`src/rtl/hazard_stall_ctrl_pkg.sv`:
```
`default_nettype none
// ============================================================================
// Module      : hazard_stall_ctrl_pkg
// Description : Shared pipeline-control definitions: hazard FSM state
//               encoding, mul/div wait-counter width and default timeout.
// Revision    : 1.0 - initial release
// ============================================================================
package hazard_stall_ctrl_pkg;

  // Hazard controller FSM state encoding
  localparam logic [0:0] ST_RUN     = 1'b0;
  localparam logic [0:0] ST_MD_WAIT = 1'b1;

  // Mul/div wait counter: 6 bits, saturating at 63
  localparam int WAIT_CNT_W = 6;

  // Default number of mul/div wait cycles before the timeout flag sets
  localparam int MD_TIMEOUT_CYC_DEFAULT = 40;

endpackage : hazard_stall_ctrl_pkg
`default_nettype wire

```
`src/rtl/hazard_stall_ctrl_perf_counter.sv`:
```
`default_nettype none
// ============================================================================
// Module      : perf_counter
// Description : Free-running event counter with synchronous clear and
//               natural wrap-around at 2**WIDTH.
// Ports       : clk   - clock
//               clr   - synchronous clear (priority over en)
//               en    - count enable
//               count - current count value
// Revision    : 1.0 - initial release
// ============================================================================
module perf_counter #(
  parameter int WIDTH = 32
) (
  input  logic             clk,
  input  logic             clr,
  input  logic             en,
  output logic [WIDTH-1:0] count
);

  always_ff @(posedge clk) begin
    if (clr) begin
      count <= '0;
    end else if (en) begin
      count <= count + 1'b1;
    end
  end

endmodule : perf_counter
`default_nettype wire

```
`src/rtl/hazard_stall_ctrl.sv`:
```
`default_nettype none
// ============================================================================
// Module      : hazard_stall_ctrl
// Description : Pipeline stall/flush controller. Decodes load-use hazards,
//               taken branches, multi-cycle mul/div ops and data-memory
//               back-pressure into pipeline register enables and bubbles.
// Ports       : CLK, RESET (sync, active high)
//               LOAD_USE_HAZ, BRANCH_TAKEN, MULDIV_OP, MULDIV_DONE,
//               DMEM_BUSY                      - hazard requests
//               *_WRITE_EN                     - pipeline register loads
//               IF_ID_FLUSH, *_BUBBLE          - force NOP into register
//               MULDIV_GO                      - mul/div start pulse
//               MD_TIMEOUT                     - sticky mul/div timeout
//               STALL_CNT                      - cycles with PC frozen
// Revision    : 1.0 - initial release
// ============================================================================
module hazard_stall_ctrl
  import hazard_stall_ctrl_pkg::*;
#(
  parameter int MD_TIMEOUT_CYC = MD_TIMEOUT_CYC_DEFAULT
) (
  input  logic        CLK,
  input  logic        RESET,
  input  logic        LOAD_USE_HAZ,
  input  logic        BRANCH_TAKEN,
  input  logic        MULDIV_OP,
  input  logic        MULDIV_DONE,
  input  logic        DMEM_BUSY,
  output logic        PC_WRITE_EN,
  output logic        IF_ID_WRITE_EN,
  output logic        ID_EX_WRITE_EN,
  output logic        EX_MEM_WRITE_EN,
  output logic        MEM_WB_WRITE_EN,
  output logic        IF_ID_FLUSH,
  output logic        ID_EX_BUBBLE,
  output logic        EX_MEM_BUBBLE,
  output logic        MULDIV_GO,
  output logic        MD_TIMEOUT,
  output logic [31:0] STALL_CNT
);

  localparam logic [WAIT_CNT_W-1:0] TIMEOUT_LIM = WAIT_CNT_W'(MD_TIMEOUT_CYC);

  logic [0:0]            state;
  logic [0:0]            state_next;
  logic [WAIT_CNT_W-1:0] wait_cnt;
  logic [WAIT_CNT_W-1:0] wait_cnt_inc;
  logic                  md_waiting;
  logic                  timeout_flag;

  // A wait cycle is one spent in MD_WAIT with no result and no memory freeze;
  // memory back-pressure must not eat into the mul/div timeout budget.
  assign md_waiting   = (state == ST_MD_WAIT) && !MULDIV_DONE && !DMEM_BUSY;
  assign wait_cnt_inc = (wait_cnt == '1) ? wait_cnt : wait_cnt + 1'b1;
  assign MD_TIMEOUT   = timeout_flag;

  // --------------------------------------------------------------------------
  // Enable / bubble decode. Priority: reset, memory freeze, then FSM.
  // --------------------------------------------------------------------------
  always_comb begin
    PC_WRITE_EN     = 1'b1;
    IF_ID_WRITE_EN  = 1'b1;
    ID_EX_WRITE_EN  = 1'b1;
    EX_MEM_WRITE_EN = 1'b1;
    MEM_WB_WRITE_EN = 1'b1;
    IF_ID_FLUSH     = 1'b0;
    ID_EX_BUBBLE    = 1'b0;
    EX_MEM_BUBBLE   = 1'b0;
    MULDIV_GO       = 1'b0;
    state_next      = state;

    if (RESET) begin
      PC_WRITE_EN     = 1'b0;
      IF_ID_WRITE_EN  = 1'b0;
      ID_EX_WRITE_EN  = 1'b0;
      EX_MEM_WRITE_EN = 1'b0;
      MEM_WB_WRITE_EN = 1'b0;
      IF_ID_FLUSH     = 1'b1;
      ID_EX_BUBBLE    = 1'b1;
      EX_MEM_BUBBLE   = 1'b1;
    end else if (DMEM_BUSY) begin
      // Full freeze; the mul/div start is simply not issued, and since the
      // FSM stays in RUN it is re-issued once memory is ready again.
      PC_WRITE_EN     = 1'b0;
      IF_ID_WRITE_EN  = 1'b0;
      ID_EX_WRITE_EN  = 1'b0;
      EX_MEM_WRITE_EN = 1'b0;
      MEM_WB_WRITE_EN = 1'b0;
    end else if (state == ST_RUN) begin
      if (BRANCH_TAKEN) begin
        // Squash wrong-path IF/ID and ID/EX; PC keeps moving to the target
        // even if a load-use stall was also requested.
        IF_ID_FLUSH  = 1'b1;
        ID_EX_BUBBLE = 1'b1;
      end else if (MULDIV_OP) begin
        MULDIV_GO       = 1'b1;
        PC_WRITE_EN     = 1'b0;
        IF_ID_WRITE_EN  = 1'b0;
        ID_EX_WRITE_EN  = 1'b0;
        EX_MEM_WRITE_EN = 1'b0;
        EX_MEM_BUBBLE   = 1'b1;
        state_next      = ST_MD_WAIT;
      end else if (LOAD_USE_HAZ) begin
        PC_WRITE_EN    = 1'b0;
        IF_ID_WRITE_EN = 1'b0;
        ID_EX_BUBBLE   = 1'b1;
      end
    end else begin
      if (MULDIV_DONE) begin
        // Result available: release everything, hazards ignored this cycle
        state_next = ST_RUN;
      end else begin
        PC_WRITE_EN     = 1'b0;
        IF_ID_WRITE_EN  = 1'b0;
        ID_EX_WRITE_EN  = 1'b0;
        EX_MEM_WRITE_EN = 1'b0;
        EX_MEM_BUBBLE   = 1'b1;
      end
    end
  end

  // --------------------------------------------------------------------------
  // FSM state, wait counter and sticky timeout
  // --------------------------------------------------------------------------
  always_ff @(posedge CLK) begin
    if (RESET) begin
      state        <= ST_RUN;
      wait_cnt     <= '0;
      timeout_flag <= 1'b0;
    end else begin
      state <= state_next;
      if (md_waiting) begin
        wait_cnt <= wait_cnt_inc;
        // Flag rises on the same edge the counter reaches the limit
        if (wait_cnt_inc >= TIMEOUT_LIM) begin
          timeout_flag <= 1'b1;
        end
      end else if (!DMEM_BUSY) begin
        // Outside a wait (or on the release cycle) the counter restarts
        if (state != ST_MD_WAIT || MULDIV_DONE) begin
          wait_cnt <= '0;
        end
      end
    end
  end

  // Reset cycles do not count as stalls even though PC_WRITE_EN is low
  perf_counter #(
    .WIDTH (32)
  ) u_stall_cnt (
    .clk   (CLK),
    .clr   (RESET),
    .en    (!PC_WRITE_EN),
    .count (STALL_CNT)
  );

endmodule : hazard_stall_ctrl
`default_nettype wire

```
`config.mk`:
```
export PLATFORM = asap7
export DESIGN_NAME = hazard_stall_ctrl
export DESIGN_NICKNAME = d
export VERILOG_FILES = /design/src/rtl/hazard_stall_ctrl_pkg.sv /design/src/rtl/hazard_stall_ctrl_perf_counter.sv /design/src/rtl/hazard_stall_ctrl.sv
export SDC_FILE = /design/constraint.sdc
export NUM_CORES = 1
export LEC_CHECK = 0
export ABC_AREA = 1
export ABC_CLOCK_PERIOD_IN_PS = 430
export BUFFER_PORTS_ARGS = -buffer_cell BUFx4_ASAP7_75t_R
export CORE_MARGIN = 1
export CORE_UTILIZATION = 40
export CORNER = TC
export CTS_CLUSTER_SIZE = 40
export DETAILED_ROUTE_END_ITERATION = 8
export GPL_ROUTABILITY_DRIVEN = 0
export PLACE_DENSITY = 0.63
export SETUP_SLACK_MARGIN = 30.0
export SYNTH_ARGS = -nofsm -noshare
export SYNTH_HDL_FRONTEND = slang
export SYNTH_SLANG_ARGS = --single-unit
```
`constraint.sdc`:
```
# times in ps, capacitances in fF
create_clock -name CLK -period 430 [get_ports CLK]
set_clock_uncertainty 10 [all_clocks]
set_input_delay 86 -clock CLK [delete_from_list [all_inputs] [get_ports CLK]]
set_output_delay 86 -clock CLK [all_outputs]
set_load 1 [all_outputs]
```
# Word-level counts from Yosys, hierarchy flattened
# Index checks and enable logic that the tools add are counted.
# op_classes
addsub	2
order_cmp	1
n_eq_ne	2
muxes	37
bitwise_logic	1
n_reduce_logical	8
# ops
operator	count
1-bit 2-to-1 mux	33
32-bit by 1-bit adder with 32-bit output, second input constant	1
6-bit 2-to-1 mux	4
6-bit by 1-bit adder with 6-bit output, second input constant	1
6-bit equality test, second input constant	1
6-bit >= comparator, second input constant	1
2-bit AND reduction	2
1-bit logical AND	2
1-bit logical NOT	2
2-bit by 1-bit != test with 1-bit output, second input constant	1
2-bit nonzero test	1
1-bit logical OR	1
1-bit NOT	1
# word_totals
ff_bits	40
input_bits	7
output_inout_bits	42

# Depth between registers and ports, before layout
# Gate-level depths: netlist of run 1.
# depth
word_depth	6
mapped_depth	8

# Hierarchy
# Synthesis of run 1 repeated with hierarchy kept, for this count alone.
# hier_totals
hier_cells	355
area_unflattened_um2	41.232
# by_module_without_submodules
mod	instances	cells_per_inst	area_per_inst_um2
perf_counter	1	277	32.411
hazard_stall_ctrl	1	78	8.821

# Least setup slack after synthesis of run 1
# OpenSTA, ideal clock, no wires.
# synth_path
kind	input -> output
start	in DMEM_BUSY
end	out PC_WRITE_EN
arrival_ps	219.5
slack_ps	114.5
cell_stages	5
path_buffers	2
cell_sequence	BUFx4f NOR2x2 NAND3x2 INVx8 BUFx2
# synth_between
elab_chain_len	2
# synth_lines
item	line	rtl
start, declared	hazard_stall_ctrl.sv:28	input logic DMEM_BUSY,
1-bit 2-to-1 mux (2 in series)	--	
end, declared	hazard_stall_ctrl.sv:29	output logic PC_WRITE_EN,
# No other way between the ends.

# Worst setup path in the final report of run 1
# layout_path
start	reg state
end	out IF_ID_WRITE_EN
# layout_between
elab_chain_len	3
# layout_lines
item	line	rtl
start, declared	hazard_stall_ctrl.sv:44	logic [0:0] state;
start signal, assigned	hazard_stall_ctrl.sv:131	state <= state_next;
1-bit 2-to-1 mux	hazard_stall_ctrl.sv:89	end else if (state == ST_RUN) begin
1-bit 2-to-1 mux	hazard_stall_ctrl.sv:81	end else if (DMEM_BUSY) begin
1-bit 2-to-1 mux	hazard_stall_ctrl.sv:72	if (RESET) begin
end, declared	hazard_stall_ctrl.sv:30	output logic IF_ID_WRITE_EN,
# No other way between the ends.

==> results of run 1 <==
## worst register-to-register path, stage delays in order, from the launching register on
cell      delay (ps)
DFFHQNx1          76
INVx4             17
NOR2x2            16
AOI21x1           21
NAND3x2           40
BUFx3             31
BUFx3             31
NAND2x1           21
NOR2x1            21
NOR2x1            15
NOR2x1            11
## final cells by class
class	count	share of cell area
clock buffers	8	0.01372
inverters	57	0.05837
flip-flops and latches	40	0.2552
repair buffers	56	0.1225
well taps	70	0.04466
multi-input cells	228	0.5056
## per-layer routing
metal	GRT usage	routed length [µm]	vias up
M4	0.02326	47	30
M1	-	-	1135
M6	0	0	0
M2	0.1444	298	1414
M3	0.1358	354	95
M7	0	0	-
M5	0.01745	25	0
## Yosys cell counts (4+ instances only)
cell type	instances
BUFx2	4
INVx1	53
AND3x1	16
NAND2x1	42
OA21x2	10
OAI21x1	16
AOI21x1	19
NOR2x1	74
AO21x1	9
NAND3x1	4
NOR2x2	5
DFFHQNx1	40
AND2x2	14
## state kept, by name (all words and copies together) (netlist names)
signal and cells:
state 1, wait_cnt 6, u_stall_cnt.count 32, MD_TIMEOUT 1
## where the power goes
| part | leakage (nW) | switching (W) | internal, W |
|---|---|---|---|
| Sequential | 8.77 | 0.00000143 | 0.000110 |
| Clock | 0.614 | 0.0000360 | 0.0000206 |
| Combinational | 32.7 | 0.0000128 | 0.0000103 |
| Total | 42.0 | 0.0000502 | 0.000141 |
## metrics by stage
step	total power [W]	setup slack (ps)
floorplan	0.0001330	114.5
global placement	0.0001386	69.80
detailed placement	0.0001387	68.46
CTS	0.0001913	38.08
global route	0.0001971	41.89
finish	0.0001914	55.76
## cells by family (layout without fill, tap and decap cells)
logic type | count (synthesis) | after routing
simple gates | 166 | 166
buf+inv | 65 | 121
compound gates | 59 | 59
flops | 40 | 40
xor+xnor | 3 | 3
## worst max-delay path by stage
stage	start	end	slack, ps	cells past startpoint
final	state	IF_ID_WRITE_EN	56	6
after global routing	state	IF_ID_WRITE_EN	42	6
after CTS	state	IF_ID_WRITE_EN	38	6
after detailed placement	RESET	PC_WRITE_EN	68	5
after global placement	RESET	IF_ID_WRITE_EN	70	5
after floorplan	DMEM_BUSY	PC_WRITE_EN	115	5
## timing repair
action | CTS | global route
hold endpoints to repair | 0 | 0
setup buffers | 0 | 6
resized for setup | 0 | 0
setup endpoints to repair | 0 | 2
## cells in the final DEF (no fill, tap or decap), drive strengths merged, types with 3 or more instances in the layout
cell,synthesis,routed
NOR2,79,79
BUF,8,64
INV,57,57
NAND2,43,43
DFFHQN,40,40
AOI21,19,19
AND3,16,16
OAI21,16,16
AND2,14,14
OA21,10,10
AO21,9,9
NAND3,6,6
OR2,3,3
==> impl_metrics.py, run 1 <==
metrics = {
    "global_routing": {
        "grt.total_usage": 0.06597,
        "grt_max_degree": 28,
        "grt_pass1_wl_um": 1190,
        "first_global_vias": 2689,
        "grt.overflow.total": 0,
    },
    "route": {
        "vias": 2674,
        "ant_nets": 0,
        "drtPass1Iterations": 3,
        "via_per_inst": 5.826,
        "drc": 0,
        "drt_iter0_markers": 36,
        "wirelength_um": 726,
        "wire_per_inst_um": 1.582,
    },
    "power_and_ir_drop": {
        "powerDensity_mw_per_mm2": 4187,
        "peakVddDrop_mv": 1.447,
        "p_leak_nw": 42.03,
    },
    "timing": {
        "setup_viol": 0,
        "timing.final.crit_period_ps": 374.2,
        "worst_hold_slack_ps": 42.57,
        "worst_slew_pin_slew_ps": 104.7,
        "finalCritPeriodShare": 0.8703,
        "slew_viol_final": 0,
        "finalHoldViolations": 0,
        "max_clock_freq_mhz": 2672,
        "slew_headroom": 0.6730,
        "grt_setup_unrepaired": "false",
        "tns_ps": 0,
    },
    "layout": {
        "area_delta_synth_final_pct": 19.29,
        "drive_above_1_share": 0.2802,
        "antenna_cells": 0,
        "regArea_um2": 11.66,
        "multiInputGateArea_um2": 23.11,
        "finalNetCount": 395,
        "nFillCells": 521,
        "design_area_um2": 45.71,
        "post-route-util": 0.4976,
        "fin_cells": 459,
    },
    "setup_path": {
        "critPathLaunchType": "flop",
        "worstPathRequired_ps": 334,
        "critical_path_class": "flop to primary output",
        "slowest_stage": "DFFHQNx1",
        "r2r_slack_ps": 108,
        "crit_buf_inv": 3,
        "cp_cell_sequence": "INVx4 -> NOR2x2 -> AOI21x1 -> NAND3x2 -> INVx8 -> BUFx4",
        "rr_endpoint": "u_stall_cnt.count[11]",
        "cp_top_family": "flip-flops",
        "slowest_delay_ps": 76,
        "worstPathArrival_ps": 278,
        "ff2ff_path_depth": 10,
        "regToRegStartpoint": "state",
        "cp_max_fo": 10,
        "end_kind": "primary output",
    },
    "cts": {
        "clk_latency_ps": 55,
        "cts_hold_buf": 0,
        "h-tree-depth": 2,
        "cts_tree": "built",
        "cts_buffers": 5,
        "cts_sinks": 40,
        "clock_path_buffers": 2,
        "clk_pin_slew_ps": 37,
        "cts_root_buffer": "BUFx2",
    },
    "placed_design": {
        "placed_area_um2": 44.56,
        "dp.cells": 445,
        "port_buffers": 48,
        "hpwl_um": 576.2,
    },
    "yosys": {
        "synth_xor_area_frac": 0.01256,
        "synth_ff_type": "DFFHQNx1",
        "async_flop_share": 0,
        "syn-num-nets": 340,
        "synth.avg_cell_area_um2": 0.1151,
        "synth_area_leader_cell": "DFFHQNx1",
        "synth_comb_area_leader": "simple AND/OR/NAND/NOR gates",
        "synth_area_um2": 38.32,
        "postSynthCellCount": 333,
        "synthTopCellsByArea": "DFFHQNx1 30%, NOR2x1 17%, NAND2x1 9.6%",
        "yosysSeqAreaShare": 0.3044,
        "synth_compound_area_frac": 0.1788,
        "synth_fa_ha_area_frac": 0,
        "yosys_warnings": 1,
        "yosysTopAreaCellShare": 0.3044,
        "yosys.area_share.simple": 0.4117,
        "ys_types": 33,
        "ys_seq_elements": 40,
    },
    "worst_hold_path": {
        "worstHoldStart": "MD_TIMEOUT",
        "whs_endpoint": "MD_TIMEOUT",
        "min_path_type": "flop to flop",
        "hold_depth": 1,
    },
    "floorplan": {
        "die-area_um2": 138.9,
        "die_y_um": 11.79,
        "die_w_um": 11.79,
        "initial_core_util": 0.4171,
        "core_um2": 91.85,
        "io_pins": 49,
        "rows": 35,
    },
    "run": {
        "maxCapViolCount": 0,
    },
    "status": {
        "outcome": "completed",
    },
}
No activity file was read; power rests on OpenSTA's default activity.
==> run 2, diff against run 1 <==
CORE_UTILIZATION = 45   (was 40)
PLACE_DENSITY = 0.69   (was 0.63)
==> run 2 against run 1 <==
Global-route usage is 0.37 points higher; critical path depth stayed put; first-iteration DRC count is 11% higher; die area is 9.3% lower; wire length is 4.5% lower; hold slack worse by 0.11 ps; clock power is 3.5% higher; register-to-register slack hardly changed; sequential share of layout area is 0.34 points higher; core utilization is 5.4 points higher; non-clock buffer count is 6 lower; critical path type unchanged; critical endpoint unchanged.
==> impl_metrics.py, run 2 (synthesis gave the netlist of run 1 again) <==
metrics = {
    "floorplan": {
        "die-area_um2": 126.0,
        "die_w_um": 11.23,
        "rows": 33,
        "io_pins": 49,
        "initial_core_util": 0.4684,
        "die_y_um": 11.23,
        "core_um2": 81.79,
    },
    "route": {
        "wl_m2_um": 285,
        "wire_per_inst_um": 1.543,
        "wirelength_um": 693,
        "via_per_inst": 5.882,
        "drtPass1Iterations": 3,
        "drc": 0,
        "routed-wl-m4_um": 63,
        "drt_iter0_markers": 40,
        "ant_nets": 0,
        "vias": 2641,
        "route.m3.wl_um": 321,
    },
    "power_and_ir_drop": {
        "powerDensity_mw_per_mm2": 4256,
        "power_switching_w": 0.00005127,
        "combinationalPowerShare": 0.113,
        "pwr-share-clk": 0.305,
        "p_seq_frac": 0.582,
        "p_leak_nw": 41.17,
        "p_int_w": 0.0001407,
        "peakVddDrop_mv": 1.267,
        "swShare": 0.2671,
    },
    "layout": {
        "nFillCells": 480,
        "finalNetCount": 389,
        "multiInputGateArea_um2": 23.11,
        "layout.cells.most_common": "NOR2x1",
        "regArea_um2": 11.66,
        "largest_reg_flops": 32,
        "fin_cells": 449,
        "drive_above_1_share": 0.2689,
        "max_flop_register": "u_stall_cnt.count",
        "top_regs": "u_stall_cnt.count (32), wait_cnt (6)",
        "area_delta_synth_final_pct": 17.73,
        "layout_common_cells": "74 x NOR2x1, 53 x INVx1, 48 x BUFx4",
        "antenna_cells": 0,
    },
    "cts": {
        "cts_buffers": 5,
        "cts_root_buffer": "BUFx2",
        "cts_tree": "built",
        "clk_pin_slew_ps": 39,
        "cts-resized-gates": 0,
        "clk_latency_ps": 55,
        "cts_sinks": 40,
        "cts_hold_buf": 0,
        "postCtsSetupBuffers": 0,
        "h-tree-depth": 2,
        "clock_path_buffers": 2,
    },
    "global_routing": {
        "grt.overflow.total": 0,
        "grt.total_usage": 0.06967,
        "grt_max_degree": 28,
        "first_global_vias": 2575,
        "grt_pass1_wl_um": 1126,
    },
    "timing": {
        "tns_ps": 0,
        "setup_viol": 0,
        "slew_viol_final": 0,
        "worst_slew_pin_slew_ps": 109.8,
        "finalCritPeriodShare": 0.8321,
        "max_clock_freq_mhz": 2795,
        "timing.final.crit_period_ps": 357.8,
        "grt_setup_unrepaired": "false",
        "slew_headroom": 0.6570,
        "finalHoldViolations": 0,
    },
    "setup_path": {
        "worstPathArrival_ps": 262,
        "slowest_stage": "DFFHQNx1",
        "r2r_slack_ps": 108,
        "crit_buf_inv": 3,
        "critPathLaunchType": "flop",
        "regToRegStartpoint": "state",
        "rr_endpoint": "u_stall_cnt.count[14]",
        "cp_top_family": "flip-flops",
        "ff2ff_path_depth": 8,
        "slowest_delay_ps": 75,
        "end_kind": "primary output",
        "cp_max_fo": 10,
        "critical_path_class": "flop to primary output",
        "cp_cell_sequence": "INVx4 -> NOR2x2 -> AOI21x1 -> NAND3x2 -> INVx8 -> BUFx4",
        "worstPathRequired_ps": 334,
    },
    "placed_design": {
        "hpwl_um": 550.3,
        "port_buffers": 48,
        "dp.cells": 441,
    },
    "run": {
        "maxCapViolCount": 0,
    },
    "worst_hold_path": {
        "hold_depth": 1,
        "whs_endpoint": "MD_TIMEOUT",
        "min_path_type": "flop to flop",
        "worstHoldStart": "MD_TIMEOUT",
    },
    "status": {
        "outcome": "completed",
    },
}
[run 2: how the worst max path moves through the flow]
stage | start | end | slack, ps | depth (start not counted)
after detailed placement | RESET | u_stall_cnt.count[19] | 80 | 7
after global placement | RESET | u_stall_cnt.count[19] | 84 | 7
after floorplan | DMEM_BUSY | PC_WRITE_EN | 115 | 5
after CTS | state | EX_MEM_BUBBLE | 70 | 5
final | state | IF_ID_WRITE_EN | 72 | 6
after global routing | state | IF_ID_WRITE_EN | 60 | 6
[run 2: per-stage QoR]
step	setup slack, ps	utilization	power (W)	area, µm²	hold slack, ps
finish	72.21	0.5515	0.0001920	45.11	42.46
global route	59.76	0.5515	0.0001972	45.11	45.01
CTS	69.98	0.5515	0.0001935	45.11	43.59
detailed placement	80.30	0.5433	0.0001387	44.44	44.58
global placement	83.72	0.5433	0.0001386	44.44	44.18
floorplan	114.5	-	0.0001330	38.32	41.88
[run 2: cell type report]
| class | count | area share |
|---|---|---|
| well taps | 66 | 0.04266 |
| inverters | 57 | 0.05915 |
| clock buffers | 7 | 0.01325 |
| clock inverters | 1 | 0.001616 |
| multi-input cells | 228 | 0.5123 |
| repair buffers | 50 | 0.1125 |
| flip-flops and latches | 40 | 0.2586 |
[run 2: power by group through the flow]
| stage | logic, W | registers [W] | clock network [W] |
|---|---|---|---|
| 6_report | 0.0000217 | 0.000112 | 0.0000586 |
| 5_1_grt | 0.0000228 | 0.000112 | 0.0000626 |
| 4_1_cts | 0.0000220 | 0.000112 | 0.0000599 |
| 3_5_place_dp | 0.0000219 | 0.000117 | 0 |
| 3_3_place_gp | 0.0000219 | 0.000117 | 0 |
| 2_1_floorplan | 0.0000164 | 0.000117 | 0 |
[run 2: routing by layer]
metal	global-route usage	vias to the layer above	share of wire
M7	0	-	0
M6	0	0	0
M5	0.02078	0	0.033
M4	0.03131	31	0.091
M3	0.1351	106	0.46
M2	0.1531	1381	0.41
M1	-	1123	-
==> run 3, diff against run 2 <==
ABC_AREA = 0   (was 1)
ABC_CLOCK_PERIOD_IN_PS = 350   (was 430)
PLACE_DENSITY = 0.7   (was 0.69)
clock period = 350 ps   (was 430 ps; I/O delays follow)
==> run 3 against run 2 <==
Die area down 12%; area after synthesis down 15%; synthesized cell count down 22%; sequential share of layout area grew 3.2 points; non-clock buffer count rose by 13; total power rose by 23%; final cell count fell by 16%; worst setup slack got worse by 38 ps; critical path type unchanged; highest routed layer unchanged.
==> impl_metrics.py, run 3 <==
metrics = {
    "cts": {
        "clk_pin_slew_ps": 41,
        "clk_latency_ps": 55,
        "cts_sinks": 40,
        "cts_hold_buf": 0,
        "cts_buffers": 5,
        "clock_path_buffers": 2,
        "cts_root_buffer": "BUFx2",
        "cts_tree": "built",
        "h-tree-depth": 2,
    },
    "power_and_ir_drop": {
        "p_leak_nw": 40.23,
        "powerDensity_mw_per_mm2": 5855,
        "total_power_w": 0.0002354,
        "peakVddDrop_mv": 1.698,
    },
    "floorplan": {
        "die-area_um2": 110.6,
        "core_um2": 70.96,
        "io_pins": 49,
        "rows": 31,
        "die_y_um": 10.52,
        "initial_core_util": 0.4602,
        "die_w_um": 10.52,
    },
    "route": {
        "via_per_inst": 6.458,
        "drtPass1Iterations": 3,
        "wire_per_inst_um": 1.696,
        "ant_nets": 0,
        "wirelength_um": 641,
        "drt_iter0_markers": 36,
        "drc": 0,
        "vias": 2441,
    },
    "timing": {
        "slew_viol_final": 0,
        "tns_ps": 0,
        "setup_viol": 0,
        "slew_headroom": 0.7117,
        "max_clock_freq_mhz": 3162,
        "worst_slew_pin_slew_ps": 92.26,
        "grt_setup_unrepaired": "true",
        "finalHoldViolations": 0,
        "finalCritPeriodShare": 0.9035,
        "timing.final.crit_period_ps": 316.2,
    },
    "yosys": {
        "synth_ff_type": "DFFHQNx1",
        "syn-num-nets": 268,
        "yosys_warnings": 1,
        "synth.avg_cell_area_um2": 0.1251,
        "synthTopCellsByCount": "41 x INVx1, 40 x DFFHQNx1, 23 x OR3x1",
        "yosysSeqAreaShare": 0.3571,
        "synth_area_um2": 32.66,
        "ys_seq_elements": 40,
        "yosysTopAreaCellShare": 0.3571,
        "postSynthCellCount": 261,
        "ys_types": 31,
        "yosysMostFrequentCell": "INVx1",
        "synthTopCellsByArea": "DFFHQNx1 36%, OR3x1 6.2%, OA211x2 6.1%",
        "synth_area_leader_cell": "DFFHQNx1",
        "async_flop_share": 0,
    },
    "layout": {
        "design_area_um2": 40.21,
        "antenna_cells": 0,
        "largest_reg_flops": 32,
        "top_regs": "u_stall_cnt.count (32), wait_cnt (6)",
        "finalNetCount": 322,
        "nFillCells": 409,
        "layout.cells.most_common": "BUFx4",
        "drive_above_1_share": 0.4114,
        "max_flop_register": "u_stall_cnt.count",
        "layout_common_cells": "44 x BUFx4, 41 x INVx1, 40 x DFFHQNx1",
        "multiInputGateArea_um2": 17.98,
        "regArea_um2": 11.66,
        "area_delta_synth_final_pct": 23.13,
    },
    "setup_path": {
        "end_kind": "primary output",
        "worstPathArrival_ps": 236,
        "cp_max_fo": 5,
        "worstPathRequired_ps": 270,
        "r2r_slack_ps": 43,
        "critical_path_class": "flop to primary output",
        "critPathLaunchType": "flop",
    },
    "global_routing": {
        "grt_pass1_wl_um": 1076,
        "grt.total_usage": 0.07389,
        "first_global_vias": 2389,
        "grt.overflow.total": 0,
        "grt_max_degree": 19,
    },
    "status": {
        "outcome": "completed",
    },
    "placed_design": {
        "port_buffers": 48,
        "hpwl_um": 470,
        "placed_area_um2": 38.42,
    },
    "worst_hold_path": {
        "min_path_type": "input pin to flop",
    },
    "run": {
        "maxCapViolCount": 0,
    },
}
[run 3: layout make-up]
| cell class | count | share of cell area |
|---|---|---|
| multi-input cells | 164 | 0.4471 |
| flip-flops and latches | 40 | 0.2901 |
| repair buffers | 63 | 0.1566 |
| well taps | 62 | 0.04496 |
| inverters | 41 | 0.04460 |
| clock buffers | 7 | 0.01487 |
| clock inverters | 1 | 0.001813 |
[run 3: worst max-delay path: stages, from the launching register on]
cell	delay [ps]
DFFHQNx1	63
BUFx3	28
AND3x4	26
BUFx4f	19
AND2x2	19
BUFx4	25
[run 3: worst paths after layout]
path                         start                    end  cells past startpoint
max reg2reg  u_stall_cnt.count[14]  u_stall_cnt.count[23]                      5
min                          RESET             MD_TIMEOUT                      2
min reg2reg             MD_TIMEOUT             MD_TIMEOUT                      1
max                          state              MULDIV_GO                      5
[run 3: report_power, final]
group          switching, W  internal (W)   total, W  leakage, nW
sequential       0.00000110      0.000136   0.000137         8.77
clock             0.0000457     0.0000261  0.0000718        0.691
combinational     0.0000118     0.0000149  0.0000267         30.8
[run 3: routing by layer]
metal  GRT usage  part of all wire  routed length [µm]  up-vias
M2        0.1619              0.39                 247     1260
M3        0.1411              0.46                 297      145
M5       0.01874             0.020                  13        0
M4       0.03968              0.13                  82       21
M7             0                 0                   0        -
M1             -                 -                   -     1015
M6             0                 0                   0        0
[run 3: timing repair]
action                     4_1_cts  5_1_grt
pin swaps                        3        2
setup buffers                    5        4
resized for setup                5        5
setup endpoints to repair        5        7
[run 3: logic make-up after synthesis]
group	count (synthesis)	share of synthesized area
DFF	40	0.3571
xor gates and xnor gates	5	0.02455
buffers and inverters	57	0.1000
and+or+nand+nor	100	0.2987
AOI/OAI and AO/OA	59	0.2196
[run 3: through the flow]
stage | setup WS, ps | util | hold slack [ps] | cells
after global routing | 26.64 | 0.5667 | 23.33 | 378
after CTS | 29.65 | 0.5599 | 23.38 | 374
final | 33.77 | 0.5667 | 23.14 | 378
after detailed placement | 19.96 | 0.5414 | 43.76 | 361
after global placement | 22.41 | 0.5414 | 43.27 | 361
after floorplan | 52.45 | - | 41.93 | 261
